===== src/rtl/muldiv_seq_ctrl_pkg.sv =====
// Shared encodings for the RV32M multiply/divide sequencer: funct7/funct3 codes
// and the controller state encoding.
package muldiv_seq_ctrl_pkg;

  localparam logic [6:0] FUNCT7_MULDIV = 7'b0000001;

  localparam logic [2:0] MD_MUL    = 3'b000;
  localparam logic [2:0] MD_MULH   = 3'b001;
  localparam logic [2:0] MD_MULHSU = 3'b010;
  localparam logic [2:0] MD_MULHU  = 3'b011;
  localparam logic [2:0] MD_DIV    = 3'b100;
  localparam logic [2:0] MD_DIVU   = 3'b101;
  localparam logic [2:0] MD_REM    = 3'b110;
  localparam logic [2:0] MD_REMU   = 3'b111;

  typedef enum logic [1:0] {
    MD_IDLE     = 2'd0,
    MD_MUL_WAIT = 2'd1,
    MD_DIV_RUN  = 2'd2,
    MD_DONE     = 2'd3
  } md_state_e;

  function automatic logic is_muldiv_funct7(input logic [6:0] funct7);
    return funct7 == FUNCT7_MULDIV;
  endfunction

endpackage


===== src/rtl/md_div_core.sv =====
// Iterative restoring divider datapath on unsigned magnitudes: one quotient bit
// per step, MSB first.
module md_div_core #(
  parameter int XLEN = 32
) (
  input  logic            clk,
  input  logic            rstn,
  input  logic            load,
  input  logic            step,
  input  logic [XLEN-1:0] dividend,
  input  logic [XLEN-1:0] divisor,
  output logic [XLEN-1:0] quotient,
  output logic [XLEN-1:0] remainder
);

  logic [XLEN-1:0] quo_reg;
  logic [XLEN:0]   rem_reg;
  logic [XLEN-1:0] dvs_reg;

  logic [XLEN+1:0] shifted;
  logic [XLEN+1:0] diff;
  logic            fits;
  logic [XLEN-1:0] quo_step;
  logic [XLEN:0]   rem_step;

  always_comb begin
    shifted  = {rem_reg, quo_reg[XLEN-1]};
    diff     = shifted - {2'b00, dvs_reg};
    fits     = ~diff[XLEN+1];
    rem_step = fits ? diff[XLEN:0] : shifted[XLEN:0];
    quo_step = {quo_reg[XLEN-2:0], fits};
  end

  // Outputs look ahead through the step in progress so the controller can
  // capture the final result on the same edge as the last step.
  assign quotient  = step ? quo_step : quo_reg;
  assign remainder = step ? rem_step[XLEN-1:0] : rem_reg[XLEN-1:0];

  always_ff @(posedge clk or negedge rstn) begin
    if (!rstn) begin
      quo_reg <= '0;
      rem_reg <= '0;
      dvs_reg <= '0;
    end else if (load) begin
      quo_reg <= dividend;
      rem_reg <= '0;
      dvs_reg <= divisor;
    end else if (step) begin
      quo_reg <= quo_step;
      rem_reg <= rem_step;
    end
  end

endmodule


===== src/rtl/muldiv_seq_ctrl.sv =====
// RV32M sequencing controller: accepts one M op from EX, stalls the pipeline,
// waits out the registered multiplier or steps the divider, returns one result.
module muldiv_seq_ctrl
  import muldiv_seq_ctrl_pkg::*;
#(
  parameter int XLEN    = 32,
  parameter int MUL_LAT = 2
) (
  input  logic            clk,
  input  logic            rstn,
  input  logic            md_req,
  input  logic [2:0]      md_funct3,
  input  logic [XLEN-1:0] md_rs1,
  input  logic [XLEN-1:0] md_rs2,
  input  logic            md_kill,
  output logic            md_stall,
  output logic            md_done,
  output logic [XLEN-1:0] md_result,
  output logic            md_busy
);

  localparam int CNT_MAX = (XLEN > MUL_LAT) ? XLEN : MUL_LAT;
  localparam int CNT_W   = $clog2(CNT_MAX + 1);

  md_state_e         state_reg, state_next;
  logic [CNT_W-1:0]  counter_reg, counter_next;
  logic [2:0]        f3_reg;
  logic              q_neg_reg, r_neg_reg;
  logic [2*XLEN-1:0] prod_reg;
  logic [XLEN-1:0]   result_reg, result_next;

  logic a_signed, b_signed, is_div, div_signed;
  logic div_by_zero, div_ovf, special;
  logic a_neg, b_neg;
  logic [XLEN-1:0]   abs_a, abs_b, special_result;
  logic [2*XLEN-1:0] a_wide, b_wide, prod_wide;
  logic accept, abort, div_load, div_step, load_result;
  logic [XLEN-1:0] div_quo, div_rem;

  always_comb begin
    a_signed   = 1'b0;
    b_signed   = 1'b0;
    is_div     = 1'b0;
    div_signed = 1'b0;
    case (md_funct3)
      MD_MUL, MD_MULH: begin a_signed = 1'b1; b_signed = 1'b1; end
      MD_MULHSU:       a_signed = 1'b1;
      MD_MULHU:        ;
      MD_DIV, MD_REM:  begin is_div = 1'b1; div_signed = 1'b1; end
      MD_DIVU, MD_REMU: is_div = 1'b1;
      default:         ;
    endcase
  end

  // Sign extension to the full product width keeps the low 2*XLEN bits exact.
  assign a_wide    = {{XLEN{a_signed & md_rs1[XLEN-1]}}, md_rs1};
  assign b_wide    = {{XLEN{b_signed & md_rs2[XLEN-1]}}, md_rs2};
  assign prod_wide = a_wide * b_wide;

  assign div_by_zero = (md_rs2 == '0);
  assign div_ovf     = div_signed & (md_rs1 == {1'b1, {(XLEN-1){1'b0}}}) & (&md_rs2);
  assign special     = div_by_zero | div_ovf;
  assign a_neg       = div_signed & md_rs1[XLEN-1];
  assign b_neg       = div_signed & md_rs2[XLEN-1];
  assign abs_a       = a_neg ? -md_rs1 : md_rs1;
  assign abs_b       = b_neg ? -md_rs2 : md_rs2;

  always_comb begin
    if (div_by_zero) special_result = md_funct3[1] ? md_rs1 : '1;
    else             special_result = md_funct3[1] ? '0 : md_rs1;
  end

  assign accept   = (state_reg == MD_IDLE) & md_req & ~md_kill;
  assign abort    = md_kill | ~md_req;
  assign div_load = accept & is_div & ~special;
  assign div_step = (state_reg == MD_DIV_RUN) & ~abort;

  always_comb begin
    state_next   = state_reg;
    counter_next = counter_reg;
    case (state_reg)
      MD_IDLE: begin
        if (accept) begin
          if (!is_div) begin
            state_next   = MD_MUL_WAIT;
            counter_next = CNT_W'(MUL_LAT);
          end else if (special) begin
            state_next   = MD_DONE;
          end else begin
            state_next   = MD_DIV_RUN;
            counter_next = CNT_W'(XLEN);
          end
        end
      end
      MD_MUL_WAIT, MD_DIV_RUN: begin
        if (abort) begin
          state_next   = MD_IDLE;
          counter_next = '0;
        end else begin
          counter_next = counter_reg - CNT_W'(1);
          if (counter_reg == CNT_W'(1)) state_next = MD_DONE;
        end
      end
      MD_DONE: state_next = MD_IDLE;
      default: state_next = MD_IDLE;
    endcase
  end

  always_comb begin
    result_next = result_reg;
    case (state_reg)
      MD_IDLE:     result_next = special_result;
      MD_MUL_WAIT: result_next = (f3_reg == MD_MUL) ? prod_reg[XLEN-1:0]
                                                    : prod_reg[2*XLEN-1:XLEN];
      MD_DIV_RUN:  result_next = f3_reg[1] ? (r_neg_reg ? -div_rem : div_rem)
                                           : (q_neg_reg ? -div_quo : div_quo);
      default:     ;
    endcase
  end

  // md_result must already be valid in the DONE cycle, so it is captured on entry.
  assign load_result = (state_next == MD_DONE) & (state_reg != MD_DONE);

  md_div_core #(.XLEN(XLEN)) u_div_core (
    .clk       (clk),
    .rstn      (rstn),
    .load      (div_load),
    .step      (div_step),
    .dividend  (abs_a),
    .divisor   (abs_b),
    .quotient  (div_quo),
    .remainder (div_rem)
  );

  always_ff @(posedge clk or negedge rstn) begin
    if (!rstn) begin
      state_reg   <= MD_IDLE;
      counter_reg <= '0;
      f3_reg      <= '0;
      q_neg_reg   <= 1'b0;
      r_neg_reg   <= 1'b0;
      prod_reg    <= '0;
      result_reg  <= '0;
    end else begin
      state_reg   <= state_next;
      counter_reg <= counter_next;
      if (accept) begin
        f3_reg    <= md_funct3;
        q_neg_reg <= a_neg ^ b_neg;
        r_neg_reg <= a_neg;
        prod_reg  <= prod_wide;
      end
      if (load_result) result_reg <= result_next;
    end
  end

  assign md_stall  = rstn & md_req & ~md_kill & (state_reg != MD_DONE);
  assign md_done   = (state_reg == MD_DONE) & md_req & ~md_kill;
  assign md_busy   = (state_reg != MD_IDLE);
  assign md_result = result_reg;

endmodule


===== config.mk =====
export PLATFORM = asap7
export DESIGN_NAME = muldiv_seq_ctrl
export DESIGN_NICKNAME = d
export VERILOG_FILES = /design/src/rtl/muldiv_seq_ctrl_pkg.sv /design/src/rtl/md_div_core.sv /design/src/rtl/muldiv_seq_ctrl.sv
export SDC_FILE = /design/constraint.sdc
export NUM_CORES = 2
export LEC_CHECK = 0
export ABC_AREA = 1
export BUFFER_PORTS_ARGS = -buffer_cell BUFx2_ASAP7_75t_R
export CAP_MARGIN = 20
export CORE_ASPECT_RATIO = 1.2
export CORE_MARGIN = 1
export CORE_UTILIZATION = 35
export CORNER = BC
export DETAILED_ROUTE_END_ITERATION = 10
export GPL_TIMING_DRIVEN = 0
export PLACE_DENSITY_LB_ADDON = 0.3
export SLEW_MARGIN = 20
export SYNTH_ARGS = -nofsm -noshare
export SYNTH_HDL_FRONTEND = slang
export SYNTH_SLANG_ARGS = --single-unit

===== constraint.sdc =====
# times in ps, capacitances in fF
create_clock -name clk -period 1011 [get_ports clk]
set_input_delay 101.1 -clock clk [delete_from_list [all_inputs] [get_ports clk]]
set_output_delay 101.1 -clock clk [all_outputs]
set_load 5 [all_outputs]

===== asap7_excerpts/config.mk =====
# Some lines of asap7/config.mk
# A value set with ?= is a default, which the design's own settings replace.
export DONT_USE_CELLS          = *x1p*_ASAP7* *xp*_ASAP7*
export DONT_USE_CELLS          += SDF* ICG*
export PLACE_DENSITY ?= 0.60
export MIN_ROUTING_LAYER       ?= M2
export MIN_CLK_ROUTING_LAYER   ?= M4
export MAX_ROUTING_LAYER       ?= M7

===== asap7_excerpts/tech.lef =====
# Some lines of asap7/lef/asap7_tech_1x_201209.lef
LAYER M1
  TYPE ROUTING ;
  DIRECTION VERTICAL ;
  PITCH 0.036 ;
  WIDTH 0.018 ;
END M1
LAYER M2
  TYPE ROUTING ;
  DIRECTION HORIZONTAL ;
  WIDTH 0.018 ;
  PITCH 0.045 0.036 ;
END M2
LAYER M3
  TYPE ROUTING ;
  DIRECTION VERTICAL ;
  PITCH 0.036 ;
  WIDTH 0.018 ;
END M3
LAYER M4
  TYPE ROUTING ;
  DIRECTION HORIZONTAL ;
  PITCH 0.048 ;
  WIDTH 0.024 ;
END M4
LAYER M5
  TYPE ROUTING ;
  DIRECTION VERTICAL ;
  PITCH 0.048 ;
  WIDTH 0.024 ;
END M5
LAYER M6
  TYPE ROUTING ;
  DIRECTION HORIZONTAL ;
  PITCH 0.064 ;
  WIDTH 0.032 ;
END M6
LAYER M7
  TYPE ROUTING ;
  DIRECTION VERTICAL ;
  PITCH 0.064 ;
  WIDTH 0.032 ;
  TYPE ROUTING ;
  DIRECTION VERTICAL ;
END M7
# Some lines of asap7/lef/asap7sc7p5t_28_R_1x_220121a.lef
SITE asap7sc7p5t
  CLASS CORE ;
  SIZE 0.054 BY 0.270 ;
END asap7sc7p5t

===== asap7_excerpts/setRC.tcl =====
# Some lines of asap7/setRC.tcl
# kohm/um and fF/um, for estimates until the routed wires are extracted.
set_layer_rc -layer M2 -resistance 4.62311E-02 -capacitance 1.84542E-01
set_layer_rc -layer M3 -resistance 3.63251E-02 -capacitance 1.53955E-01
set_layer_rc -layer M4 -resistance 2.03083E-02 -capacitance 1.89434E-01
set_layer_rc -layer M5 -resistance 1.93005E-02 -capacitance 1.71593E-01
set_layer_rc -layer M6 -resistance 1.18619E-02 -capacitance 1.76146E-01
set_layer_rc -layer M7 -resistance 1.25311E-02 -capacitance 1.47030E-01
set_wire_rc -signal -resistance 3.23151E-02 -capacitance 1.73323E-01
set_wire_rc -clock -resistance 5.13971E-02 -capacitance 1.44549E-01

===== asap7_excerpts/cells.lib =====
/* Excerpt of the cell library that the flow read, with its values unchanged. It holds, for a
   selection of cell families, the type with the most instances after synthesis. It also covers part
   of the worst setup path after synthesis. Delay tables are given for some arcs of that path. All
   files have the units and conditions of the first. Everything else is left out. */
/* asap7/lib/NLDM/asap7sc7p5t_AO_RVT_FF_nldm_211120.lib.gz */
library (asap7sc7p5t_AO_RVT_FF_nldm_211120) {
  delay_model : table_lookup;
  capacitive_load_unit (1,ff);
  leakage_power_unit : "1pW";
  time_unit : "1ps";
  voltage_unit : "1V";
  input_threshold_pct_fall : 50;
  input_threshold_pct_rise : 50;
  nom_temperature : 0;
  nom_voltage : 0.77;
  output_threshold_pct_fall : 50;
  output_threshold_pct_rise : 50;
  slew_lower_threshold_pct_fall : 10;
  slew_lower_threshold_pct_rise : 10;
  slew_upper_threshold_pct_fall : 90;
  slew_upper_threshold_pct_rise : 90;
  operating_conditions (PVT_0P77V_0C) {
    process : 1;
    temperature : 0;
    voltage : 0.77;
  }
  lu_table_template (delay_template_7x7_x1) {
    variable_1 : input_net_transition;
    variable_2 : total_output_net_capacitance;
  }
  cell (AO21x1_ASAP7_75t_R) {
    area : 0.08748;
    pin (Y) {
      direction : output;
      function : "(A1 * A2) + (B)";
      timing () {
        related_pin : "A1";
        timing_sense : positive_unate;
        timing_type : combinational;
        cell_rise (delay_template_7x7_x1) {
          index_1 ("5, 10, 20, 40, 80, 160, 320");
          index_2 ("0.72, 1.44, 2.88, 5.76, 11.52, 23.04, 46.08");
          values ( \
            "12.3055, 14.5756, 18.6417, 26.3407, 41.4758, 71.6442, 131.91", \
            "13.1817, 15.4555, 19.5162, 27.1924, 42.3259, 72.4991, 132.773", \
            "14.6324, 16.9478, 21.0517, 28.7675, 43.9163, 74.0792, 134.357", \
            "16.6418, 18.9863, 23.1403, 30.9362, 46.1613, 76.3499, 136.627", \
            "19.4189, 21.8306, 26.0481, 33.8641, 49.1102, 79.3977, 139.703", \
            "22.4473, 25.0522, 29.416, 37.2563, 52.5083, 82.8766, 143.398", \
            "24.9463, 27.905, 32.6417, 40.7703, 56.2426, 86.6612, 147.136" \
          );
        }
      }
    }
    pin (A1) {
      direction : input;
      capacitance : 0.620008;
    }
    pin (A2) {
      direction : input;
      capacitance : 0.634173;
    }
    pin (B) {
      direction : input;
      capacitance : 0.634463;
    }
  }
}
/* asap7/lib/NLDM/asap7sc7p5t_INVBUF_RVT_FF_nldm_220122.lib.gz */
library (asap7sc7p5t_INVBUF_RVT_FF_nldm_211120) {
  cell (INVx1_ASAP7_75t_R) {
    area : 0.04374;
    leakage_power () {
      value : 32.6162;
    }
    pin (Y) {
      direction : output;
      function : "!A";
    }
    pin (A) {
      direction : input;
      capacitance : 0.683716;
    }
  }
}
/* asap7/lib/NLDM/asap7sc7p5t_SIMPLE_RVT_FF_nldm_211120.lib.gz */
library (asap7sc7p5t_SIMPLE_RVT_FF_nldm_250407) {
  lu_table_template (delay_template_7x7) {
    variable_1 : input_net_transition;
    variable_2 : total_output_net_capacitance;
  }
  cell (AND2x2_ASAP7_75t_R) {
    area : 0.08748;
    cell_leakage_power : 91.3895;
    leakage_power () {
      value : 91.3895;
    }
    pin (Y) {
      direction : output;
      function : "(A * B)";
    }
    pin (A) {
      direction : input;
      capacitance : 0.565527;
    }
    pin (B) {
      direction : input;
      capacitance : 0.577011;
    }
  }
  cell (FAx1_ASAP7_75t_R) {
    area : 0.20412;
    cell_leakage_power : 145.43;
    leakage_power () {
      value : 145.43;
    }
    pin (CON) {
      direction : output;
      function : "(!A * !B) + (!A * !CI) + (!B * !CI)";
    }
    pin (SN) {
      direction : output;
      function : "(A * B * !CI) + (A * !B * CI) + (!A * B * CI) + (!A * !B * !CI)";
      timing () {
        related_pin : "B";
        timing_sense : non_unate;
        timing_type : combinational;
        cell_fall (delay_template_7x7) {
          index_1 ("5, 10, 20, 40, 80, 160, 320");
          index_2 ("0.72, 1.44, 2.88, 5.76, 11.52, 23.04, 46.08");
          values ( \
            "26.0642, 35.2077, 53.072, 88.2657, 158.28, 298.339, 577.99", \
            "27.3898, 36.5802, 54.5155, 89.7752, 159.843, 299.853, 579.414", \
            "30.2927, 39.5261, 57.5141, 92.8292, 163.034, 303.031, 582.783", \
            "35.8554, 45.5019, 63.7409, 99.1487, 169.394, 309.532, 589.118", \
            "43.9678, 55.1111, 75.2914, 111.829, 182.271, 322.397, 602.209", \
            "55.5913, 68.6726, 92.3052, 133.974, 207.855, 348.594, 628.31", \
            "72.643, 88.2233, 116.248, 165.319, 250.596, 399.648, 681" \
          );
        }
      }
    }
    pin (A) {
      direction : input;
      capacitance : 2.04328;
    }
    pin (B) {
      direction : input;
      capacitance : 2.24198;
    }
    pin (CI) {
      direction : input;
      capacitance : 1.65129;
    }
  }
}

Yosys cells after proc, flatten, opt, wreduce, memory -nomap -nowiden
Index checks and enable logic that the tools add are counted.
{"block": "classes", "n_eq_ne": 15, "n_mux": 31, "multipliers": 1, "n_addsub": 6, "bitwise": 25, "reduce_logical": 16}
{"operator": "32-bit 2-to-1 mux", "count": 12}
{"operator": "32-bit negator", "count": 4}
{"operator": "33-bit 2-to-1 mux", "count": 3}
{"operator": "32-bit one-hot mux with 3 select lines", "count": 1}
{"operator": "33-bit by 33-bit multiplier with 64-bit output", "count": 1}
{"operator": "34-bit by 32-bit subtractor with 34-bit output", "count": 1}
{"operator": "32-bit equality test, second input constant", "count": 1}
{"operator": "32-bit logical NOT", "count": 1}
{"operator": "32-bit AND reduction", "count": 1}
{"operator": "6-bit 2-to-1 mux", "count": 4}
{"operator": "1-bit bitwise AND", "count": 17}
{"operator": "3-bit equality test, second input constant", "count": 4}
{"operator": "6-bit one-hot mux with 2 select lines", "count": 1}
{"operator": "2-bit 2-to-1 mux", "count": 4}
{"operator": "2-bit equality test, second input constant", "count": 3}
{"operator": "6-bit by 1-bit equality test with 1-bit output, second input constant", "count": 1}
{"operator": "3-bit logical NOT", "count": 2}
{"operator": "2-bit one-hot mux with 3 select lines", "count": 1}
{"operator": "2-bit nonzero test", "count": 3}
{"operator": "2-bit OR reduction", "count": 3}
{"operator": "6-bit by 1-bit subtractor with 6-bit output, second input constant", "count": 1}
{"operator": "1-bit 2-to-1 mux", "count": 5}
{"operator": "1-bit inverter", "count": 5}
{"operator": "2-bit != test, second input constant", "count": 2}
{"operator": "12 further kinds", "count": 13}
{"block": "totals", "wordCells": 104, "in_bits": 71, "ff_bits": 206, "out_inout_bits": 35}

Depth between registers and ports, before layout
{"block": "logic_depth", "depth_word": 13, "ltp_mapped": 33, "ltp_nobuf": 30}

Modules after synthesis
Synthesis repeated with hierarchy kept, for this count alone.
{"block": "hier_totals", "cells_unflattened": 7690, "hier_area_um2": 814.526}
{"module": "muldiv_seq_ctrl", "area_each_um2": 685.552, "cells_per_inst": 6618, "seq_area_each_um2": 41.320, "instances": 1}
{"module": "md_div_core", "area_each_um2": 128.975, "cells_per_inst": 1072, "seq_area_each_um2": 36.771, "instances": 1}

Worst setup path before layout
No wires, ideal clock.
{"block": "synth_path", "kind": "in2reg", "start": "in md_rs2[8]", "end": "reg prod_reg[60]", "cell_stages": 29, "t_arrival_ps": 798.0, "setup_ps": 14.7, "required_time_ps": 996.3, "slack_ps": 198.3, "cell_sequence": "BUFx2 XOR2x2 XOR2x2 AND2x2 INVx1 XOR2x2 XOR2x2 INVx1 OR2x2 NOR2x1 INVx1 OA21x2 AO21x1 FAx1 INVx1 FAx1 INVx1 FAx1 INVx1 FAx1 XOR2x2 AO21x1 AO21x1 AO21x1 AO21x1 AO221x1 AO21x1 XOR2x2 AO21x1"}
{"block": "synth_between", "elab_chain_len": 1}
{"item": "from (decl)", "line": "muldiv_seq_ctrl.sv:14", "source": "input logic [XLEN-1:0] md_rs2,"}
{"item": "33-bit by 33-bit multiplier with 64-bit output", "line": "muldiv_seq_ctrl.sv:58", "source": "assign prod_wide = a_wide * b_wide;"}
{"item": "to (signal assigned)", "line": "muldiv_seq_ctrl.sv:151", "source": "prod_reg <= prod_wide;"}
{"item": "to (decl)", "line": "muldiv_seq_ctrl.sv:29", "source": "logic [2*XLEN-1:0] prod_reg;"}
No other way between the ends.
A chain may end at the register's enable or synchronous reset.

Worst setup path in the final report
{"block": "layout_path", "start": "in md_funct3[2]", "end": "reg prod_reg[60]"}
{"block": "layout_between", "elab_chain_len": 5, "elab_cells_between_ends": 10, "cone_classes": "mul: 1; eq/ne: 2; mux: 2; bitwise: 2; reduce/logical: 3"}
{"item": "from (decl)", "line": "muldiv_seq_ctrl.sv:12", "source": "input logic [2:0] md_funct3,"}
{"item": "3-bit by 1-bit equality test with 1-bit output, or another cell as far along", "line": "muldiv_seq_ctrl.sv:45", "source": "case (md_funct3)"}
{"item": "3-bit OR reduction (no line) or 2-bit OR reduction (tied branches)"}
{"item": "1-bit 2-to-1 mux", "line": "muldiv_seq_ctrl.sv:45"}
{"item": "1-bit bitwise AND, on equally long branches", "line": "muldiv_seq_ctrl.sv:56, muldiv_seq_ctrl.sv:57"}
{"item": "33-bit by 33-bit multiplier with 64-bit output *", "line": "muldiv_seq_ctrl.sv:58"}
Every way passes the cells marked *; elsewhere a longest branch is shown, timed or not.

Use of the excerpt's cells after synthesis
{"cell": "INVx1", "count": 2177, "total_area_um2": 95.222}
{"cell": "AND2x2", "count": 1276, "total_area_um2": 111.624}
{"cell": "FAx1", "count": 1048, "total_area_um2": 213.918}
{"cell": "AO21x1", "count": 402, "total_area_um2": 35.167}
{"cell": "types not in the excerpt (43)", "count": 2564, "total_area_um2": 337.789}
{"cell": "total", "count": 7467, "total_area_um2": 793.721}

Slew, load and delay along the worst setup path after synthesis
No wires, ideal clock.
{"block": "synth_launch", "kind": "in2reg", "port_arrival_ps": 101.1}
{"cell": "BUFx2", "pins": "A -> Y", "edges": "rise -> rise", "input_slew_ps": 0.0, "fanout": 10, "load_cap_fF": 7.71, "arc_delay_ps": 20.3, "out_arrival_ps": 121.4}
{"cell": "XOR2x2", "pins": "A -> Y", "edges": "rise -> rise", "input_slew_ps": 25.7, "fanout": 2, "load_cap_fF": 2.00, "arc_delay_ps": 29.7, "out_arrival_ps": 151.1}
{"cell": "XOR2x2", "pins": "A -> Y", "edges": "rise -> rise", "input_slew_ps": 10.8, "fanout": 1, "load_cap_fF": 0.57, "arc_delay_ps": 23.6, "out_arrival_ps": 174.7}
{"cell": "AND2x2", "pins": "A -> Y", "edges": "rise -> rise", "input_slew_ps": 6.5, "fanout": 6, "load_cap_fF": 5.91, "arc_delay_ps": 22.0, "out_arrival_ps": 196.7}
{"cell": "INVx1", "pins": "A -> Y", "edges": "rise -> fall", "input_slew_ps": 21.5, "fanout": 3, "load_cap_fF": 3.40, "arc_delay_ps": 16.0, "out_arrival_ps": 212.6}
{"cell": "XOR2x2", "pins": "B -> Y", "edges": "fall -> rise", "input_slew_ps": 20.9, "fanout": 1, "load_cap_fF": 0.92, "arc_delay_ps": 27.6, "out_arrival_ps": 240.2}
{"cell": "XOR2x2", "pins": "A -> Y", "edges": "rise -> rise", "input_slew_ps": 7.7, "fanout": 4, "load_cap_fF": 6.81, "arc_delay_ps": 32.8, "out_arrival_ps": 273.1}
{"cell": "INVx1", "pins": "A -> Y", "edges": "rise -> fall", "input_slew_ps": 24.8, "fanout": 3, "load_cap_fF": 3.89, "arc_delay_ps": 18.0, "out_arrival_ps": 291.0}
{"cell": "OR2x2", "pins": "B -> Y", "edges": "fall -> fall", "input_slew_ps": 23.8, "fanout": 2, "load_cap_fF": 2.18, "arc_delay_ps": 22.9, "out_arrival_ps": 313.9}
{"cell": "NOR2x1", "pins": "B -> Y", "edges": "fall -> rise", "input_slew_ps": 10.2, "fanout": 3, "load_cap_fF": 1.94, "arc_delay_ps": 10.8, "out_arrival_ps": 324.7}
{"cell": "INVx1", "pins": "A -> Y", "edges": "rise -> fall", "input_slew_ps": 15.7, "fanout": 1, "load_cap_fF": 0.63, "arc_delay_ps": 6.5, "out_arrival_ps": 331.2}
{"cell": "OA21x2", "pins": "B -> Y", "edges": "fall -> fall", "input_slew_ps": 7.3, "fanout": 2, "load_cap_fF": 1.61, "arc_delay_ps": 13.5, "out_arrival_ps": 344.7}
{"cell": "[6 not listed]"}
{"cell": "FAx1", "pins": "B -> SN", "edges": "rise -> fall", "input_slew_ps": 18.3, "fanout": 1, "load_cap_fF": 0.68, "arc_delay_ps": 29.3, "out_arrival_ps": 567.0}
{"cell": "INVx1", "pins": "A -> Y", "edges": "fall -> rise", "input_slew_ps": 19.5, "fanout": 1, "load_cap_fF": 2.04, "arc_delay_ps": 13.3, "out_arrival_ps": 580.3}
{"cell": "FAx1", "pins": "A -> SN", "edges": "rise -> fall", "input_slew_ps": 16.9, "fanout": 2, "load_cap_fF": 2.18, "arc_delay_ps": 48.2, "out_arrival_ps": 628.5}
{"cell": "XOR2x2", "pins": "B -> Y", "edges": "fall -> fall", "input_slew_ps": 38.3, "fanout": 4, "load_cap_fF": 2.82, "arc_delay_ps": 28.4, "out_arrival_ps": 656.9}
{"cell": "AO21x1", "pins": "A1 -> Y", "edges": "fall -> fall", "input_slew_ps": 12.8, "fanout": 2, "load_cap_fF": 1.25, "arc_delay_ps": 18.1, "out_arrival_ps": 675.0}
{"cell": "AO21x1", "pins": "B -> Y", "edges": "fall -> fall", "input_slew_ps": 9.8, "fanout": 2, "load_cap_fF": 1.12, "arc_delay_ps": 17.3, "out_arrival_ps": 692.3}
{"cell": "AO21x1", "pins": "B -> Y", "edges": "fall -> fall", "input_slew_ps": 9.1, "fanout": 2, "load_cap_fF": 1.30, "arc_delay_ps": 17.6, "out_arrival_ps": 710.0}
{"cell": "AO21x1", "pins": "A1 -> Y", "edges": "fall -> fall", "input_slew_ps": 9.9, "fanout": 1, "load_cap_fF": 0.53, "arc_delay_ps": 15.1, "out_arrival_ps": 725.1}
{"cell": "AO221x1", "pins": "C -> Y", "edges": "fall -> fall", "input_slew_ps": 6.3, "fanout": 1, "load_cap_fF": 0.63, "arc_delay_ps": 21.0, "out_arrival_ps": 746.1}
{"cell": "AO21x1", "pins": "B -> Y", "edges": "fall -> fall", "input_slew_ps": 8.4, "fanout": 1, "load_cap_fF": 1.00, "arc_delay_ps": 16.6, "out_arrival_ps": 762.7}
{"cell": "XOR2x2", "pins": "A -> Y", "edges": "fall -> rise", "input_slew_ps": 8.7, "fanout": 1, "load_cap_fF": 0.62, "arc_delay_ps": 23.1, "out_arrival_ps": 785.7}
{"cell": "AO21x1", "pins": "A1 -> Y", "edges": "rise -> rise", "input_slew_ps": 6.6, "fanout": 1, "load_cap_fF": 0.62, "arc_delay_ps": 12.3, "out_arrival_ps": 798.0}
{"block": "synth_capture", "t_arrival_ps": 798.0, "required_time_ps": 996.3, "slack_ps": 198.3}

==> results.md <==
* Post-route cell area at between 800 and 900 um^2
* RSZ-0062 raised after global routing: false
* WP data arrival at between 900 and 1000 ps
* Worst min path class: input port to asynchronous set/reset pin
* Post-synthesis adder-cell area fraction at 0.2779
* Largest family of logic cells by synthesized area: adder cells
* Hold_buf cts at 0
* Largest stage delay, worst path at 74 ps
* Worst setup startpoint: md_funct3[2]
* Grt ovf at 0
* Largest net degree at the start of global routing at 75
* Number of port buffers at 63
* Placer congestion estimate at 0.6592
* Vias in the first global route at 55.65k
* Crit Path Category: input port to register
* Critical path's most frequent cell: AO21x1
* Share of the synthesized area in compound gates (AO/OA/AOI/OAI) at 0.1123
* Via Count at between 50k and 60k
* Clk root buf: BUFx16f
* DRC errors left at 0
* Die Area at 2463 um^2
* CP max stage cell: FAx1
* Cell Area, Synth at between 700 and 800 um^2
* Worst setup EP type: register
* Register area share after synthesis at 0.09839
* I/O pin cnt at 106
* Final setup viols at 0
* Core area at about 2300 um^2
* Post-synth cell types at 47
* First-pass GRT wire length at 36.36 mm
* Final net count at 8871
* FF+latch count, synth at 206
* Die Wd at 45.47 um
* Starting Density at 0.3527
* ANT nets after route at 0
* Iter 0 DRT Violations at 1439
* # rows at about 190
* Worst slew pin tran at 203.2 ps
* TritonRoute pass-1 iters at 7
* Outcome: finished clean
* Max-cap violations at 0
* Postcts setup bufs at 0
* Routed WL at between 20 and 30 mm
* CTS Buf Count at 12
* Critical path required time at 1053 ps
* Share of cells above drive strength 1 at 0.3095
* Die Ht at between 50 and 60 um
* Clock transition at path regs at 15 ps
* Main flop type after synthesis: DFFASRHQNx1
* Depth of the CTS H-tree at 1
* Xor/xnor share of the synthesized area at 0.1027
* M3 routed WL at 13.82 mm
* Simple-Gate Fraction of Synth Area at 0.2532
* DPL Wire Length at 22.54 mm
* DR WL/cell at 3.116 um
* Period minus WS final at approximately 880 ps
* Fmax at 1.136 GHz
* Num Clock Sinks at around 210
* CTS tree: done
* Final Max Tran Viols at 0
* Slew headroom at 0.3651
* Area grow syn2layout at 4.409%
* Global Route Usage Sum at 0.1244
* Final Skew at 5.331 ps
* M4 Wirelength at 2.859 mm
* Fin Hold WS at 36.21 ps
* Synthesized instance count at 7467
* Worst-path fanout max at 15
* WL M2 at 7.484 mm
* FF-to-FF Start: u_div_core.quo_reg[31]
* Clk buf depth at 3
* Ant diodes at 0
* Post-synth ARST share at 1.000
* Ys Warns at 1
* Avg Vias per Cell at 7.175
* TNS Setup at 0 ps
* Syn Area/Cell at 0.1063 um^2
* Crit share post-route at 0.8711
* Worst setup SP type: input port
* Quantity of gates resized following cts at 0
* Final Hold Fails at 0
* Placed instance area at ~820 um^2
* Max reg flops at 64
* R2R cell count at 24
* Worst skew pair latency at 60 ps
stage by stage:
stage	worst slack [ps]	util	instances
floorplan	198.3	-	7672
global placement	84.58	0.3649	8216
detailed placement	78.96	0.3654	8219
CTS	141.0	0.3682	8239
global route	107.3	0.3682	8239
finish	130.3	0.3682	8239
layer usage:
metal,track usage,vias up,part of all wire
M1,-,19470,-
M2,0.2467,34910,0.29
M3,0.2816,4167,0.54
M4,0.02900,545,0.11
M5,0.04211,18,0.056
M6,0.0003509,12,0.00070
M7,0.002021,-,0.0018
kinds of logic (layout without fill, tap and decap cells):
kind of cell / after synthesis / in the layout
buf+inv: 2550 / 2636
simple gates: 2248 / 2248
fa+ha+maj: 1099 / 1099
compound gates: 855 / 855
xor+xnor: 508 / 508
flops: 206 / 206
other cells: 1 / 206
worst max-delay path: cells and delay by family:
| family | cells | cell delay (ps) |
|---|---|---|
| adder cells (fa/ha/maj) | 4 | 193 |
| AND/OR/NAND/NOR | 4 | 99 |
| buffers and inverters | 8 | 155 |
| XOR/XNOR | 3 | 101 |
| AO/OA/AOI/OAI | 10 | 245 |
worst paths after layout:
check                                              end  slack, ps
worst max-delay path                      prod_reg[60]        130
worst min-delay path                     md_result[18]         36
worst max register to register           md_result[24]        474
worst min register to register               f3_reg[2]         38
max in group asynchronous       u_div_core.dvs_reg[23]        869
min in group clk                             f3_reg[2]         38
cells in the final DEF (no fill, tap or decap), drive strengths merged, types with 11 or more instances in the layout:
cell,synthesis,final
AND2,1277,1277
AND3,106,106
AND4,11,11
AO21,406,406
AO221,14,14
AO32,68,68
AOI21,121,121
AOI22,12,12
BUF,368,453
DFFASRHQN,206,206
FA,1048,1048
INV,2182,2183
MAJ,51,51
NAND2,263,263
NAND3,22,22
NOR2,521,521
NOR3,12,12
OA21,67,67
OAI21,133,133
OAI22,13,13
OR2,12,12
TIEHI,1,206
XNOR2,86,86
XOR2,422,422
final cells by class:
class | instances | area (um^2)
fill | 11660 | 1422
multi-input combinational | 4710 | 592.2
inverter | 2182 | 95.53
sequential | 206 | 78.09
buffer | 368 | 27.82
tap | 481 | 14.03
tie | 206 | 9.010
clock buffer | 19 | 6.299
timing repair buffer | 66 | 5.628
clock inverter | 1 | 0.07290
cells in the mapped netlist, types with 9 or more instances:
cell         count  area share
OA21x2          67      0.0086
OR2x2           12      0.0013
BUFx2          344       0.032
AOI21x1        121       0.018
INVx1         2177        0.12
NAND3x1         21      0.0042
AO32x1          68       0.010
NAND2x1        254       0.028
AND4x1          11      0.0014
DFFASRHQNx1    206       0.098
XNOR2x2         86       0.017
FAx1          1048        0.27
XOR2x2         418       0.084
NOR3x1          11      0.0022
AO21x1         402       0.044
OAI22x1         13      0.0024
AND2x2        1276        0.14
NAND2x2          9      0.0017
AND3x1         105       0.012
AOI22x1         12      0.0022
AO221x1         14      0.0026
NOR2x1         514       0.057
OAI21x1        133       0.020
BUFx6f          10      0.0018
BUFx3           12      0.0013
MAJx2           51      0.0084
Power is not shown: default switching activity piles up to over one toggle a cycle in this logic, so the estimate is an artifact.
